$ cat src/rtl/arb_pkg.sv
`default_nettype none
// ============================================================================
// Module   : arb_pkg
// Brief    : Shared types and constants for the 4-way round-robin arbiter.
// Revision : 1.0 - initial release
// ============================================================================
package arb_pkg;

  // Arbiter FSM state encoding
  typedef enum logic [0:0] {
    IDLE  = 1'b0,
    GRANT = 1'b1
  } state_t;

  // Default maximum number of cycles a single grant may stay valid
  localparam int unsigned C_MAX_HOLD_DEFAULT = 8;

  // Round-robin pointer advance: the requester after the one just served
  function automatic logic [1:0] f_next_ptr(input logic [1:0] idx);
    return idx + 2'd1;
  endfunction

endpackage
`default_nettype wire

$ cat src/rtl/rr_pick4.sv
`default_nettype none
// ============================================================================
// Module   : rr_pick4
// Brief    : Combinational round-robin winner select for 4 requesters.
//            Search order is ptr, ptr+1, ptr+2, ptr+3 (mod 4).
// Revision : 1.0 - initial release
// ============================================================================
module rr_pick4 (
  input  logic [3:0] i_req,
  input  logic [1:0] i_ptr,
  output logic [1:0] o_idx,
  output logic       o_any
);

  logic [1:0] w_cand;

  // Walk the search order backwards so the earliest set candidate wins
  always_comb begin
    o_idx  = i_ptr;
    o_any  = 1'b0;
    w_cand = i_ptr;
    for (int k = 3; k >= 0; k--) begin
      w_cand = i_ptr + 2'(k);
      if (i_req[w_cand]) begin
        o_idx = w_cand;
        o_any = 1'b1;
      end
    end
  end

endmodule
`default_nettype wire

$ cat src/rtl/rr_arbiter4.sv
`default_nettype none
// ============================================================================
// Module   : rr_arbiter4
// Brief    : 4-requester round-robin arbiter with hold limit. Drives the
//            select/enable of a downstream 2-to-4 decoder; all outputs are
//            registered. A grant always ends with at least one idle cycle.
// Revision : 1.0 - initial release
// ============================================================================
module rr_arbiter4
  import arb_pkg::*;
#(
  parameter int unsigned MAX_HOLD = C_MAX_HOLD_DEFAULT
) (
  input  logic       clk,
  input  logic       rst,
  input  logic [3:0] i_req,
  input  logic       i_release,
  output logic [1:0] o_a,
  output logic       o_en,
  output logic       o_timeout
);

  // Counter sized to reach MAX_HOLD exactly; it is never incremented past it
  localparam int unsigned            C_CNT_W = $clog2(MAX_HOLD + 1);
  localparam logic [C_CNT_W-1:0]     C_MAX   = C_CNT_W'(MAX_HOLD);
  localparam logic [C_CNT_W-1:0]     C_ONE   = C_CNT_W'(1);

  state_t               r_state;
  logic [1:0]           r_ptr;
  logic [C_CNT_W-1:0]   r_cnt;
  logic [1:0]           r_a;
  logic                 r_en;
  logic                 r_timeout;

  logic [1:0]           w_win;
  logic                 w_any;
  logic                 w_drop;
  logic                 w_limit;

  rr_pick4 u_pick (
    .i_req (i_req),
    .i_ptr (r_ptr),
    .o_idx (w_win),
    .o_any (w_any)
  );

  // Owner-driven exit causes outrank the hold limit
  assign w_drop  = i_release | ~i_req[r_a];
  assign w_limit = (r_cnt == C_MAX);

  // Arbiter FSM with registered grant, enable and timeout outputs
  always_ff @(posedge clk or posedge rst) begin
    if (rst) begin
      r_state   <= IDLE;
      r_ptr     <= 2'd0;
      r_cnt     <= '0;
      r_a       <= 2'd0;
      r_en      <= 1'b0;
      r_timeout <= 1'b0;
    end else begin
      r_timeout <= 1'b0;
      case (r_state)
        IDLE: begin
          if (w_any) begin
            r_state <= GRANT;
            r_a     <= w_win;
            r_en    <= 1'b1;
            r_cnt   <= C_ONE;
          end
        end
        GRANT: begin
          if (w_drop || w_limit) begin
            r_state   <= IDLE;
            r_en      <= 1'b0;
            r_ptr     <= f_next_ptr(r_a);
            r_cnt     <= '0;
            r_timeout <= ~w_drop;
          end else begin
            r_cnt <= r_cnt + C_ONE;
          end
        end
        default: begin
          r_state <= IDLE;
          r_en    <= 1'b0;
        end
      endcase
    end
  end

  assign o_a       = r_a;
  assign o_en      = r_en;
  assign o_timeout = r_timeout;

endmodule
`default_nettype wire

$ cat config.mk
export PLATFORM = ihp-sg13g2
export DESIGN_NAME = rr_arbiter4
export DESIGN_NICKNAME = d
export VERILOG_FILES = /design/src/rtl/arb_pkg.sv /design/src/rtl/rr_pick4.sv /design/src/rtl/rr_arbiter4.sv
export SDC_FILE = /design/constraint.sdc
export NUM_CORES = 1
export LEC_CHECK = 0
export BUFFER_PORTS_ARGS = -buffer_cell sg13g2_buf_2
export CORE_AREA = 18 18 81 84
export CTS_BUF_LIST = sg13g2_buf_4
export DETAILED_ROUTE_END_ITERATION = 16
export DIE_AREA = 0 0 99 102
export GPL_ROUTABILITY_DRIVEN = 0
export PLACE_DENSITY = 0.54
export RECOVER_POWER = 50
export SLEW_MARGIN = 25
export SYNTH_ARGS = -nofsm -noshare
export SYNTH_HDL_FRONTEND = slang
export SYNTH_SLANG_ARGS = --single-unit
$ cat constraint.sdc
create_clock -name clk -period 1 [get_ports clk]
set_input_delay 0.2 -clock clk [delete_from_list [all_inputs] [get_ports clk]]
set_output_delay 0.2 -clock clk [all_outputs]
set_load 0.03 [all_outputs]
# After elaboration in Yosys (flattened, before gate mapping)

Index checks and enable logic that the tools add are counted.

Bits of input ports: 7
Register bits after elaboration: 11

Equality and inequality tests: 3
$add $sub $neg: 5
Bitwise gates (word level): 4
Order comparisons: 5
Reductions and logical operators: 4
Multiplexer cells: 29

Operators with widths:

| operator                                           | count |
|---|---|
| < comparator 2 x 3 -> 1 bit, second input constant | 5 |
| two-way mux 1 bit                                  | 15 |
| binary-select mux 1 bit (select 2 bit)             | 5 |
| two-way mux 2 bit                                  | 4 |
| two-way mux 4 bit                                  | 2 |
| case mux 4 bit (2 select lines)                    | 1 |
| AND reduction 2 bit                                | 3 |
| adder 2 x 1 -> 2 bit, second input constant        | 2 |
| adder 2 bit, second input constant                 | 2 |
| adder 4 x 1 -> 4 bit, second input constant        | 1 |
| == test 4 bit, second input constant               | 1 |
| != test 2 x 1 -> 1 bit, second input constant      | 2 |
| case mux 1 bit (2 select lines)                    | 2 |
| NOT 1 bit                                          | 3 |
| logical OR 1 bit                                   | 1 |
| bitwise OR 1 bit                                   | 1 |

# Depth between registers and ports, before layout

Gate-level depths: netlist of run 1.

Depth after elaboration: 9
Gate-level depth with buffers: 4
Gate-level depth less buffers: 4

# By module

A second synthesis of run 1 with hierarchy kept.

Cell total of the unflattened synthesis: 70
Area total of the unflattened synthesis: 1124.9 µm²

Modules (own cells, without submodules):

| module      | cells each | area an instance (µm²) | times used |
|---|---|---|---|
| rr_arbiter4 | 53         | 965.2                  | 1 |
| rr_pick4    | 17         | 159.7                  | 1 |

# Worst setup path before layout of run 1

No wires, ideal clock.

Path type: register -> register
From: register r_a[1], in the netlist o_a[1]
To: register r_ptr[1]
Library setup time: 0.118 ns
Buffers on the path: 0
Required time: 0.882 ns
Clock period less this slack: 1.040 ns
Setup slack: -0.040 ns
Data arrival time: 0.922 ns
Stages on the path, launching flop included: 5
Cell sequence: dfrbpq_1 > mux2_1 > a22oi_1 > o21ai_1 > mux2_1

Cells in the longest elaborated chain, start to end: 6
Elaborated cells on any way between the ends: 7
Classes of those cells: add/sub (1); mux (2); bitwise (2); reduce/logical (2)

RTL lines:

| item                                    | line              | text |
|---|---|---|
| start, declared                         | rr_arbiter4.sv:31 | `logic [1:0] r_a;` |
| start signal, assigned                  | rr_arbiter4.sv:66 | `r_a <= w_win;` |
| binary-select mux 1 bit (select 2 bit)  | rr_arbiter4.sv:48 | `assign w_drop = i_release \| ~i_req[r_a];` |
| two-way mux 1 bit (implied by the code) | rr_arbiter4.sv:48 |  |
| NOT 1 bit                               | rr_arbiter4.sv:48 |  |
| bitwise OR 1 bit                        | rr_arbiter4.sv:48 |  |
| logical OR 1 bit                        | rr_arbiter4.sv:72 | `if (w_drop \|\| w_limit) begin` |
| AND reduction 2 bit (no source line)    | --                |  |
| end signal, assigned                    | rr_arbiter4.sv:75 | `r_ptr <= f_next_ptr(r_a);` |
| end, declared                           | rr_arbiter4.sv:29 | `logic [1:0] r_ptr;` |

Several ways; a longest one is shown, not always the timed one. The select of a mux whose other input is x is not followed.
A chain may end at the register's enable or synchronous reset.

# Worst setup path after layout of run 1

From: register r_a[1], in the netlist o_a[1]
To: register r_cnt[0]

Cells in the longest elaborated chain, start to end: 7

RTL lines:

| item                                    | line              | text |
|---|---|---|
| binary-select mux 1 bit (select 2 bit)  | rr_arbiter4.sv:48 |  |
| two-way mux 1 bit (implied by the code) | rr_arbiter4.sv:48 |  |
| NOT 1 bit                               | rr_arbiter4.sv:48 |  |
| bitwise OR 1 bit                        | rr_arbiter4.sv:48 |  |
| logical OR 1 bit                        | rr_arbiter4.sv:72 |  |
| two-way mux 4 bit                       | rr_arbiter4.sv:72 |  |
| case mux 4 bit (2 select lines)         | rr_arbiter4.sv:62 | `case (r_state)` |
| end signal, assigned                    | rr_arbiter4.sv:79 | `r_cnt <= r_cnt + C_ONE;` |
| end, declared                           | rr_arbiter4.sv:30 | `logic [C_CNT_W-1:0] r_cnt;` |

No other way between the ends. The select of a mux whose other input is x is not followed.

==> results, run 1 <==
- The flow ran to the end, and the final reports show no timing, DRC or antenna violations.
- The min-delay analysis places its worst path in the category flip-flop to flip-flop.
- The floorplan die area is 0.0101 sq mm.
- The number of inserted filler cells in the final layout is 272.
- The later-pin clock latency in the skew report is ~0.17 ns.
- The tool flagged a number of max-cap violations equal to 0.
- The number of antenna diodes in the final layout is 0.
- The final critical path time including I/O delays and setup is 0.957 ns.
- The number of placed instances, taps included is 110.
- Synthesis instantiated 22 different standard cells from the library.
- For the final database, setup skew stands at ~0.0026 ns.
- The post-route core utilization is ~38%.
- The fraction of the yosys area taken by sequential cells is 44.7%.
- The number of nets handed over by synthesis was 85.
- Setup repair after global routing could not meet its margin everywhere.
- The maximum number of pins on one net before global-route repair is 9.
- The launch point of the worst hold path is r_ptr[0].
- Internal power comes to around 1.2 mW.
- The most used flip-flop cell after synthesis is sg13g2_dfrbpq_1.
- The end of the worst register-to-register path is r_cnt[0].
- The root buffer cell is sg13g2_buf_4.
- The standby leakage power is 159 nW.
- The maximum clock insertion buffer count is 2.
- The overall overflow remaining after global route is 0.
- STA classifies the critical path endpoint as a flip-flop.
- The final layout contains routed wiring with a total length of between 2000 and 2500 um.
- The final number of max-transition violations was 0.
- Compared with the post-synthesis result, the final layout area differs by 25.8%.
- The depth of the worst hold-timing path is 2.
- The worst register-to-register path has a setup slack of 0.04 ns.
- The synthesized design devotes to its leading area cell type 44.7% of total area.
- In this run the number of H-tree levels came out at 1.
- For this configuration, the core starts out at a cell density of 30.0%.
- The number of max-fanout violations in the final report is 0.
- The synthesis warning total is 1.
- The number of nets in the finished design is approximately 120.
- The count of port buffers added during placement is 10.
- The number of setup buffers added after CTS is 0.
- During tapcell insertion the tool placed 0 well taps.
- By area the synthesized netlist is led by sg13g2_dfrbpq_1 45%, sg13g2_o21ai_1 8.3%, sg13g2_a221oi_1 4.8%.
- The final number of hold-violating endpoints is 0.
- Global routing used 3.13% of the available tracks.
- The via count of the first global-routing pass is 625.
- Power spread over the standard cell area amounts to 1130 mW/mm^2.
- Of all cell types, the one taking the most synthesized area is sg13g2_dfrbpq_1.
- The largest fanout on the critical path is 4.
- The clock-pin transition on the worst setup and hold timing paths is 0.04 ns.
- STA classifies the critical path startpoint as a flip-flop.
- The share of total power consumed by net switching is 28.9%.
- The mapped netlist covers 0.00120 sq mm.
- The wire length per cell is 18.5 um.
- In the routed design, unresolved DRC markers number 0.
- The relative max-transition margin is 92.4%.
- The count of nets left with antenna violations after detail routing is 0.
- The path with the worst hold slack has its endpoint at r_ptr[0].
- Excluding fillers, the count of instances in the completed layout stands at between 100 and 150.
- Synthesis inferred 11 register bits.
- The die is 99 um wide.
- Ranked by instance count, the synthesized netlist is headed by 11 x sg13g2_dfrbpq_1, 11 x sg13g2_o21ai_1, 9 x sg13g2_inv_1.
- Setup violations remaining at the end of the flow were counted as 0.
- The part of the cycle the worst path needs is 95.7%.
- In this run, the number of DRC markers left after iteration 0 of detailed routing was 14.
- Cells with a size suffix above 1 make up 20.2% of the layout.
- The initial antenna violation count is 0.
- The clock share of power is between 10% and 20%.
- The core area is 0.00401 sq mm.
- In this run the critical register-to-register path is launched from o_a[1].
- After floorplanning, the core was divided into 17 placement rows.
- TritonCTS built the clock tree.
- Summing all flip-flop and latch instances after layout gives 543 sq um.
- The synthesized netlist cell count is just under 80.
- The arrival time at the worst endpoint is 1.00 ns.
- Derived from the worst setup path, the maximum achievable clock frequency is around 1.0 GHz.
- The area of the multi-input gates is 610 sq um.
- Of the total power, combinational logic draws 34.4%.
- For this design the total switching power over the nets is 0.498 mW.
- The critical path in this run is classified as flip-flop to flip-flop.
- Across all layers, the routed design uses 618 vias.
- The clock net in this run drives a total of 11 sinks.
- The HPWL after detailed placement is 1780 um.
- The share of total power in sequential cells is 53.7%.
- At the pin with the least slew margin, the transition time is 0.192 ns.
- The first element of the critical path is o_a[1].
- The required arrival time at the worst endpoint is 1.04 ns.
- The mean number of vias per cell is 5.42.
- The count of cells along the worst register-to-register path is 5.
- The first-pass detailed-route iteration total is 4.
- The largest voltage drop on the vdd net is between 4 and 5 mV.
- A synthesized cell averages 15.4 sq um.
- Pin placement for this block handled 11 I/O pins.
- Buffers inserted during clock tree synthesis total 3.
- The first-pass GRT wire length is between 3000 and 4000 um.
- The vertical extent of the die is about 100 um.
[registers in the layout, summed over array words and instances (netlist names)]
signal and cells:
o_a 2, o_en 1, o_timeout 1, r_cnt 4, r_ptr 2, r_state 1
[cells by family (layout without fill, tap and decap cells)]
kind of cell,count (synthesis),in the layout,share of synthesized area (%)
AOI/OAI and AO/OA,21,21,18.1
xor gates and xnor gates,2,2,2.41
buffers and inverters,10,46,4.67
DFF,11,11,44.7
muxes,3,3,4.52
and+or+nand+nor,31,31,25.6
[power groups by stage]
stage	clock, mW	combinational (mW)	sequential (mW)
6_report	0.206	0.591	0.923
5_1_grt	0.236	0.665	0.944
4_1_cts	0.216	0.594	0.926
3_5_place_dp	0	0.594	0.932
3_3_place_gp	0	0.588	0.930
2_1_floorplan	0	0.349	0.958
[layout by cell type (no fill, tap or decap)]
cell and count:
sg13g2_nor4_2 2, sg13g2_or2_1 1, sg13g2_xor2_1 1, sg13g2_inv_1 10
sg13g2_dfrbpq_1 9, sg13g2_nor3_1 1, sg13g2_nand3_1 1, sg13g2_buf_1 19
sg13g2_dfrbpq_2 2, sg13g2_mux2_1 3, sg13g2_a21oi_1 4, sg13g2_or4_2 2
sg13g2_o21ai_1 11, sg13g2_nand3b_1 1, sg13g2_nand2b_1 3, sg13g2_a221oi_1 4
sg13g2_nor2_1 5, sg13g2_a21o_1 1, sg13g2_xnor2_1 1, sg13g2_nand2_1 4
sg13g2_buf_2 14, sg13g2_nor2b_1 5, sg13g2_and2_1 6, sg13g2_a22oi_1 1
sg13g2_buf_4 3
[per-stage QoR]
stage               TNS (ns)  hold WS, ns  setup WS [ns]  cell area (sq um)  power (mW)
detailed placement         0        0.326         0.0117               1470        1.53
CTS                        0        0.338         0.0274               1520        1.74
finish                     0        0.339         0.0428               1520        1.72
floorplan                  0        0.287         0.0339               1210        1.31
global route          -0.115        0.362        -0.0336               1520        1.85
global placement           0        0.329         0.0255               1470        1.52
[worst max-delay path: stages, from the launching register on]
cell and delay, ns:
sg13g2_dfrbpq_2 0.21, sg13g2_mux2_1 0.15, sg13g2_a22oi_1 0.11, sg13g2_buf_2 0.11
sg13g2_or4_2 0.22, sg13g2_o21ai_1 0.04
[what timing repair did]
action | 4_1_cts | 5_1_grt
resized for setup | 0 | 1
setup endpoints to repair | 0 | 4
hold endpoints to repair | 0 | 0
hold buffers | 0 | 0
[final cells by class]
cell class                      instances  area share, %
Clock inverter                          1          0.359
Timing Repair Buffer                   33           17.5
Multi-Input combinational cell         57           40.2
Sequential cell                        11           35.8
Clock buffer                            3           2.87
Inverter                                9           3.23
[worst max-delay path by stage]
stage	to	slack, ns
2_1_floorplan	r_ptr[1]	0.03
3_3_place_gp	r_cnt[0]	0.03
3_5_place_dp	r_cnt[0]	0.01
4_1_cts	r_cnt[0]	0.03
5_1_grt	r_cnt[3]	-0.03
6_report	r_cnt[0]	0.04
[metal layers]
| layer | track usage (%) | vias to the layer above | wire, um |
|---|---|---|---|
| Metal5 | 0 | - | 0 |
| Metal4 | 0 | 0 | 18 |
| Metal3 | 4.91 | 6 | 838 |
| Metal2 | 7.90 | 259 | 1250 |
| Metal1 | - | 353 | - |
(Power assumes the default switching activity.)
==> inputs of run 2 (changes only) <==
--- a/config.mk
+++ b/config.mk
@@ -6,12 +6,14 @@
 export NUM_CORES = 1
 export LEC_CHECK = 0
 export BUFFER_PORTS_ARGS = -buffer_cell sg13g2_buf_2
+export CELL_PAD_IN_SITES_DETAIL_PLACEMENT = 0
+export CELL_PAD_IN_SITES_GLOBAL_PLACEMENT = 1
 export CORE_AREA = 18 18 81 84
 export CTS_BUF_LIST = sg13g2_buf_4
 export DETAILED_ROUTE_END_ITERATION = 16
 export DIE_AREA = 0 0 99 102
 export GPL_ROUTABILITY_DRIVEN = 0
-export PLACE_DENSITY = 0.54
+export PLACE_DENSITY = 0.64
 export RECOVER_POWER = 50
 export SLEW_MARGIN = 25
 export SYNTH_ARGS = -nofsm -noshare
==> run 2 against run 1 <==
  * Via count is 0.81% higher
  * Non-clock buffer count is 3 lower
  * Critical path depth stayed put
  * Final cell count is 2.6% lower
  * Flip-flop and latch count stayed put
  * Total power is 0.94% higher
  * Clock-buffer cell count stayed put
  * Global-route usage is 0.33 points higher
  * Register-to-register slack hardly changed
  * Die area stayed put
  * Critical path type unchanged
  * Largest cell class unchanged
  * Highest routed layer unchanged
==> results, run 2 (synthesis results as in run 1) <==
- The run finished with clean final reports.
- The initial antenna violation count is 0 (unchanged).
- The standby leakage power came to 161 nW (+1.5%).
- The core area is 0.00401 sq mm (unchanged).
- The number of max-fanout violations in the final report is 0 (unchanged).
- The depth of the worst hold-timing path is 2 (unchanged).
- The final hold slack came to 0.331 ns (-0.00824 ns).
- The root buffer cell is sg13g2_buf_4.
- The worst path buffer plus inverter count is 1 (unchanged).
- The via count of the first global-routing pass is 654 (+4.6%).
- The largest voltage drop on the vdd net was 6.91 mV (+59%).
- From synthesis to final layout, the design area changed by 23.8%.
- The final-report setup violation count came to 0 (unchanged).
- The area of the multi-input gates is 610 sq um (unchanged).
- r_cnt holds more flip-flops than any other register.
- The flip-flop count of the largest register after layout was 4 (unchanged).
- The final number of hold-violating endpoints is 0 (unchanged).
- The floorplan die area is 0.0101 sq mm (unchanged).
- The x dimension of the die came to 99 um (unchanged).
- The overall overflow remaining after global route was 0 (unchanged).
- The number of clock buffers inserted by TritonCTS is 3 (unchanged).
- The first-pass GRT wire length is 3950 um (+14%).
- The sink count of the clock tree is 11 (unchanged).
- The worst reg-to-reg setup slack was 0.04 ns (about the same).
- The vertical extent of the die is 102 um (unchanged).
- The number of standard cells in the final layout excluding fillers came to 111 (-2.6%).
- The number of remaining DRC errors is 0 (unchanged).
- The wire length per cell was 21.1 um (+14%).
- The part of the cycle the worst path needs is 95.6% (about the same).
- The type of destination of the critical path is a flip-flop.
- The most common cell after layout, fill and taps aside is sg13g2_buf_1.
- The Metal3 wire length is 869 um (+3.7%).
- The global-route usage over all layers is 3.46% (+0.33 points).
- The dominant delay contributor by cell family on the critical path is simple AND/OR/NAND/NOR gates.
- The count of port buffers added during placement is 10 (unchanged).
- Setup repair after global routing could not meet its margin everywhere.
- The iteration-0 DRC count of the detailed router came to 44 (+30).
- The nature of the critical path startpoint is a flip-flop.
- The overall power is 1.74 mW (+0.94%).
- The power density over cell area came to 1160 mW/mm^2 (+2.5%).
- The tap cell count is 0 (unchanged).
- The clock-pin transition on the worst setup and hold timing paths was 0.04 ns (about the same).
- The final number of max-transition violations is 0 (unchanged).
- The number of inserted filler cells in the final layout is 268 (-1.5%).
- The site row count came to 17 (unchanged).
- The final critical path time including I/O delays and setup came to 0.956 ns (-0.000744 ns).
- The number of placed instances, taps included came to 107 (-2.7%).
- The number of buffers added for setup after CTS is 0 (unchanged).
- The relative max-transition margin is 92.8% (+0.47 points).
- The initial standard-cell utilization of the core is 30.0% (unchanged).
- The via count is 623 (+0.81%).
- The setup slack of the critical path after layout is 0.0436 ns (+0.000744 ns).
- The count of nets left with antenna violations after detail routing is 0 (unchanged).
- The launch instance of the worst register-to-register path is o_a[1].
- The maximum number of pins on one net before global-route repair is 9 (unchanged).
- The maximum clock insertion buffer count came to 2 (unchanged).
- The largest stage delay on the critical path is 0.23 ns (about the same).
- The number of nets in the finished design was 119 (-2.5%).
- The count of cells along the worst register-to-register path is 5 (unchanged).
- The min-delay analysis places its worst path in the category flip-flop to flip-flop.
- The later-pin clock latency in the skew report came to 0.17 ns (about the same).
- The worst clock skew on the final layout is 0.000285 ns (-0.00234 ns).
- The wire length after detailed routing was 2340 um (+11%).
- The highest layer touched by signal routing is Metal4.
- The first-pass detailed-route iteration total was 4 (unchanged).
- The largest fanout on the critical path is 3 (-1).
- The transition time at the pin with the least slew margin is 0.180 ns (-0.0118 ns).
- Walking the worst path, the cells encountered are mux2_1, a22oi_1, buf_1, or4_2, o21ai_1.
- The maximum clock frequency is 1.05 GHz (about the same).
- The count of antenna diodes in the layout is 0 (unchanged).
- The share of final-layout standard cells stronger than drive strength 1 is 19.8% (-0.36 points).
- In this run the critical register-to-register path is captured at r_cnt[0].
- The pre-CTS worst setup slack came to 0.0118 ns (+0.0000991 ns).
- The worst hold path terminates at r_cnt[2].
- The clock tree from TritonCTS is built.
- The length of routed Metal4 wiring is 3 um (-83%).
- The register area is 543 sq um (unchanged).
- The startpoint identified for the worst hold timing path is r_state.
- The required arrival time at the worst endpoint is 1.04 ns (about the same).
- The top cell types in the final layout, fill and taps aside, are 17 x sg13g2_buf_1, 13 x sg13g2_buf_2, 11 x sg13g2_o21ai_1.
- The number of H-tree levels is 1 (unchanged).
- The number of top-level pins is 11 (unchanged).
- The arrival time at the worst endpoint was 1.00 ns (about the same).
- The length of routed wiring on Metal2 is 1470 um (+17%).
- The post-route core utilization came to 37.2% (-0.59 points).
- The HPWL after detailed placement is 1960 um (+9.9%).
- The mean number of vias per cell is 5.61 (+3.5%).
- The max-cap check violation count is 0 (unchanged).
- The slowest cell on the critical path is sg13g2_or4_2.
- The critical path is of the flip-flop to flip-flop type.
## run 2: changes by cell type in the layout (fill, tap and decap cells not counted), sizes merged
cell and delta:
buf -3
## run 2: worst max-delay path by stage
stage             start        to  slack [ns]  cells after the start
4_1_cts          o_a[1]   r_state        0.03                      5
2_1_floorplan    o_a[1]  r_ptr[1]        0.03                      4
5_1_grt          o_a[1]   r_state       -0.02                      5
3_3_place_gp   i_req[1]   r_state        0.03                      6
6_report         o_a[1]  r_cnt[0]        0.04                      5
3_5_place_dp   i_req[1]   r_state        0.01                      6
## run 2: final cells by class
class | count | share of cell area [%]
repair buffers | 30 | 16.2
clock inverters | 1 | 0.365
multi-input cells | 57 | 40.9
inverters | 9 | 3.28
flip-flops and latches | 11 | 36.4
clock buffers | 3 | 2.92
## run 2: what timing repair did
action / in CTS / in global routing
hold buffers: 0 / 0
gates resized for setup: 0 / 1
setup endpoints to repair: 0 / 4
## run 2: report_power, final
| part | switching, mW | internal, mW |
|---|---|---|
| registers | 0.0982 | 0.813 |
| clock network | 0.0929 | 0.113 |
| logic | 0.322 | 0.296 |
| total | 0.513 | 1.22 |
## run 2: routing by layer
metal / vias up / global-route usage, %
Metal5: - / 0
Metal4: 0 / 0
Metal3: 2 / 4.50
Metal2: 273 / 9.92
Metal1: 348 / -
## run 2: stage by stage
step,area (sq um),TNS [ns]
5_1_grt,1490,-0.0273
2_1_floorplan,1210,0
3_5_place_dp,1450,0
6_report,1490,0
3_3_place_gp,1450,0
4_1_cts,1500,0
## run 2: tightest hold or removal path: stages (launching register included)
cell and delay [ns]:
sg13g2_dfrbpq_1 0.19, sg13g2_nand3b_1 0.06, sg13g2_o21ai_1 0.05
==> inputs of run 3 (changes only) <==
--- a/config.mk
+++ b/config.mk
@@ -9,11 +9,11 @@
 export CELL_PAD_IN_SITES_DETAIL_PLACEMENT = 0
 export CELL_PAD_IN_SITES_GLOBAL_PLACEMENT = 1
 export CORE_AREA = 18 18 81 84
-export CTS_BUF_LIST = sg13g2_buf_4
+export CTS_BUF_LIST = sg13g2_buf_4 sg13g2_buf_8
 export DETAILED_ROUTE_END_ITERATION = 16
 export DIE_AREA = 0 0 99 102
 export GPL_ROUTABILITY_DRIVEN = 0
-export PLACE_DENSITY = 0.64
+export PLACE_DENSITY = 0.66
 export RECOVER_POWER = 50
 export SLEW_MARGIN = 25
 export SYNTH_ARGS = -nofsm -noshare
==> constraint.sdc (replaced) <==
create_clock -name clk -period 0.82 [get_ports clk]
set_input_delay 0.164 -clock clk [delete_from_list [all_inputs] [get_ports clk]]
set_output_delay 0.164 -clock clk [all_outputs]
set_load 0.03 [all_outputs]
==> run 3 against run 2 <==
  * Highest routed layer unchanged
  * The flow now finishes with violations (setup timing)
  * Combinational power rose by 41%
  * Maximum frequency fell by 0.22%
  * Hold slack got worse by 0.016 ns
==> results, run 3 (synthesis results as in run 1) <==
- The mean number of vias per cell is 5.58 (-0.50%).
- The x dimension of the die is 99 um (unchanged).
- The count of port buffers added during placement is 10 (unchanged).
- The share of final-layout standard cells stronger than drive strength 1 is 25.4% (+5.6 points).
- The initial standard-cell utilization of the core came to 30.0% (unchanged).
- The final number of hold-violating endpoints was 0 (unchanged).
- The later-pin clock latency in the skew report came to 0.17 ns (about the same).
- The type of destination of the critical path is a flip-flop.
- The vertical extent of the die was 102 um (unchanged).
- The switching power is 0.653 mW (+27%).
- The maximum clock frequency is 1.04 GHz (-0.22%).
- The share of total power consumed by net switching is 29.5% (-0.071 points).
- The number of remaining DRC errors came to 0 (unchanged).
- The wire length after detailed routing came to 2340 um (about the same).
- Setup repair after global routing could not meet its margin everywhere.
- The overall power is 2.21 mW (+28%).
- The count of antenna diodes in the layout is 0 (unchanged).
- The final reports fail on setup timing.
- The first-pass detailed-route iteration total is 4 (unchanged).
- The overall overflow remaining after global route is 0 (unchanged).
- The arrival time at the worst endpoint is 1.00 ns (about the same).
- The iteration-0 DRC count of the detailed router was 18 (-59%).
- The setup path with the least slack is of type flip-flop to flip-flop.
- The number of inserted filler cells in the final layout was 263 (-1.9%).
- The type of the worst min-delay path is input port to async pin.
- The count of cells along the worst register-to-register path is 4 (-1).
- The register area is 544 sq um (+0.33%).
- The relative max-transition margin is 93.0% (+0.19 points).
- The setup slack of the critical path after layout is -0.139 ns (-0.182 ns).
- The sink count of the clock tree is 11 (unchanged).
- The clock share of power is 12.0% (about the same).
- The part of the cycle the worst path needs is 117% (+21 points).
- The area of the multi-input gates came to 621 sq um (+1.8%).
- The site row count is 17 (unchanged).
- The share of power burned in combinational logic is 39.3% (+3.7 points).
- The HPWL after detailed placement is 1880 um (-4.1%).
- The share of total power in sequential cells was 48.7% (-3.8 points).
- The worst clock skew on the final layout came to 0.00409 ns (+0.00380 ns).
- The largest fanout on the critical path is 4 (+1).
- The max-cap check violation count was 0 (unchanged).
- The launch instance of the worst register-to-register path is o_a[1].
- The post-route core utilization is 39.6% (+2.4 points).
- The worst setup path is launched from a flip-flop.
- The power density over cell area is 1390 mW/mm^2 (+20%).
- The number of clock buffers inserted by TritonCTS is 3 (unchanged).
- The length of routed Metal4 wiring came to 40 um (+1200%).
- The flow ran to the end, but the final reports show violations.
- The via count was 659 (+5.8%).
- The number of max-fanout violations in the final report came to 0 (unchanged).
- The flip-flop count of the largest register after layout was 4 (unchanged).
- The floorplan die area is 0.0101 sq mm (unchanged).
- The final critical path time including I/O delays and setup is 0.959 ns (+0.00208 ns).
- The standby leakage power was 159 nW (-1.6%).
- The number of H-tree levels is 1 (unchanged).
- The largest register by flop count is r_cnt.
- The wire length per cell was 19.9 um (-5.9%).
- The count of nets left with antenna violations after detail routing is 0 (unchanged).
- In this run the critical register-to-register path is captured at r_cnt[3].
- The initial antenna violation count is 0 (unchanged).
- The pre-CTS worst setup slack is -0.150 ns (-0.162 ns).
- The tree is rooted in a sg13g2_buf_4.
- The final-report setup violation count was 9 (+9).
- The clock-pin transition on the worst setup and hold timing paths is 0.05 ns (about the same).
- The tap cell count is 0 (unchanged).
- The transition time at the pin with the least slew margin is 0.175 ns (-0.00476 ns).
- The global-route usage over all layers came to 3.44% (-0.021 points).
- The largest voltage drop on the vdd net is 8.98 mV (+30%).
- The via count of the first global-routing pass was 689 (+5.4%).
- The post-synthesis to final-layout area growth is 31.8%.
- The final number of max-transition violations came to 0 (unchanged).
- The number of buffers added to fix hold violations after cts is 0 (unchanged).
- The number of top-level pins was 11 (unchanged).
- The length of routed wiring on Metal2 is 1250 um (-15%).
- The number of nets in the finished design was 126 (+5.9%).
- The maximum number of pins on one net before global-route repair is 8 (-1).
- The worst reg-to-reg setup slack was -0.14 ns (-0.18 ns).
- The required arrival time at the worst endpoint is 0.86 ns (-0.18 ns).
- The maximum clock insertion buffer count is 2 (unchanged).
- The top cell types in the final layout, fill and taps aside, are 21 x sg13g2_buf_1, 13 x sg13g2_buf_2, 11 x sg13g2_o21ai_1.
- The library cell used most frequently in the layout, excluding fill and tap cells, is sg13g2_buf_1.
- The Metal3 wire length came to 1050 um (+21%).
- The first-pass GRT wire length is 3740 um (-5.3%).
- The core area is 0.00401 sq mm (unchanged).
- TritonCTS built the clock tree.
- The final hold slack came to 0.315 ns (-0.0161 ns).
- The cell internal power dissipation is 1.56 mW (+28%).
-- run 3: layout make-up --
type	count	area share (%)
Multi-Input combinational cell	57	39.1
Sequential cell	11	34.3
Timing Repair Buffer	37	20.3
Inverter	9	3.20
Clock buffer	3	2.74
Clock inverter	1	0.343
-- run 3: layer usage --
metal | GRT usage, % | share of wire (%)
Metal3 | 5.39 | 45
Metal4 | 0 | 1.7
Metal2 | 8.70 | 53
Metal5 | 0 | 0
-- run 3: power by group through the flow --
stage                     Combinational, mW  Sequential [mW]  Clock (mW)
final                                 0.871             1.08       0.266
after global routing                  0.969             1.09       0.289
after CTS                             0.864             1.08       0.274
after detailed placement              0.827             1.09           0
after global placement                0.814             1.08           0
after floorplan                       0.431             1.17           0
-- run 3: per-stage QoR --
step,TNS [ns],cell area (sq um),cells
after floorplan,-0.496,1210,78
after global placement,-0.833,1500,110
after detailed placement,-1.02,1500,110
after CTS,-0.778,1570,115
after global routing,-1.38,1590,118
final,-0.806,1590,118
-- run 3: worst max path at each step --
stage | from | end | slack (ns) | depth (start not counted)
6_report | o_a[1] | r_cnt[3] | -0.14 | 4
5_1_grt | o_a[1] | r_cnt[3] | -0.19 | 4
4_1_cts | o_a[1] | r_cnt[3] | -0.15 | 4
3_5_place_dp | i_req[1] | r_cnt[3] | -0.15 | 5
3_3_place_gp | i_req[1] | r_cnt[3] | -0.13 | 5
2_1_floorplan | o_a[1] | r_ptr[1] | -0.13 | 4
-- run 3: critical path, stage by stage, from the launching register on --
cell and delay (ns):
sg13g2_dfrbpq_2 0.20, sg13g2_mux2_1 0.14, sg13g2_a22oi_1 0.12, sg13g2_or4_2 0.27, sg13g2_o21ai_1 0.10
-- run 3: timing repair --
item / in CTS / in global routing
pin swaps: 6 / 7
setup buffers: 2 / 3
endpoints found under the hold margin: 0 / 0
endpoints found under the setup margin: 10 / 10
gates cloned: 0 / 0
gates resized for setup: 4 / 3
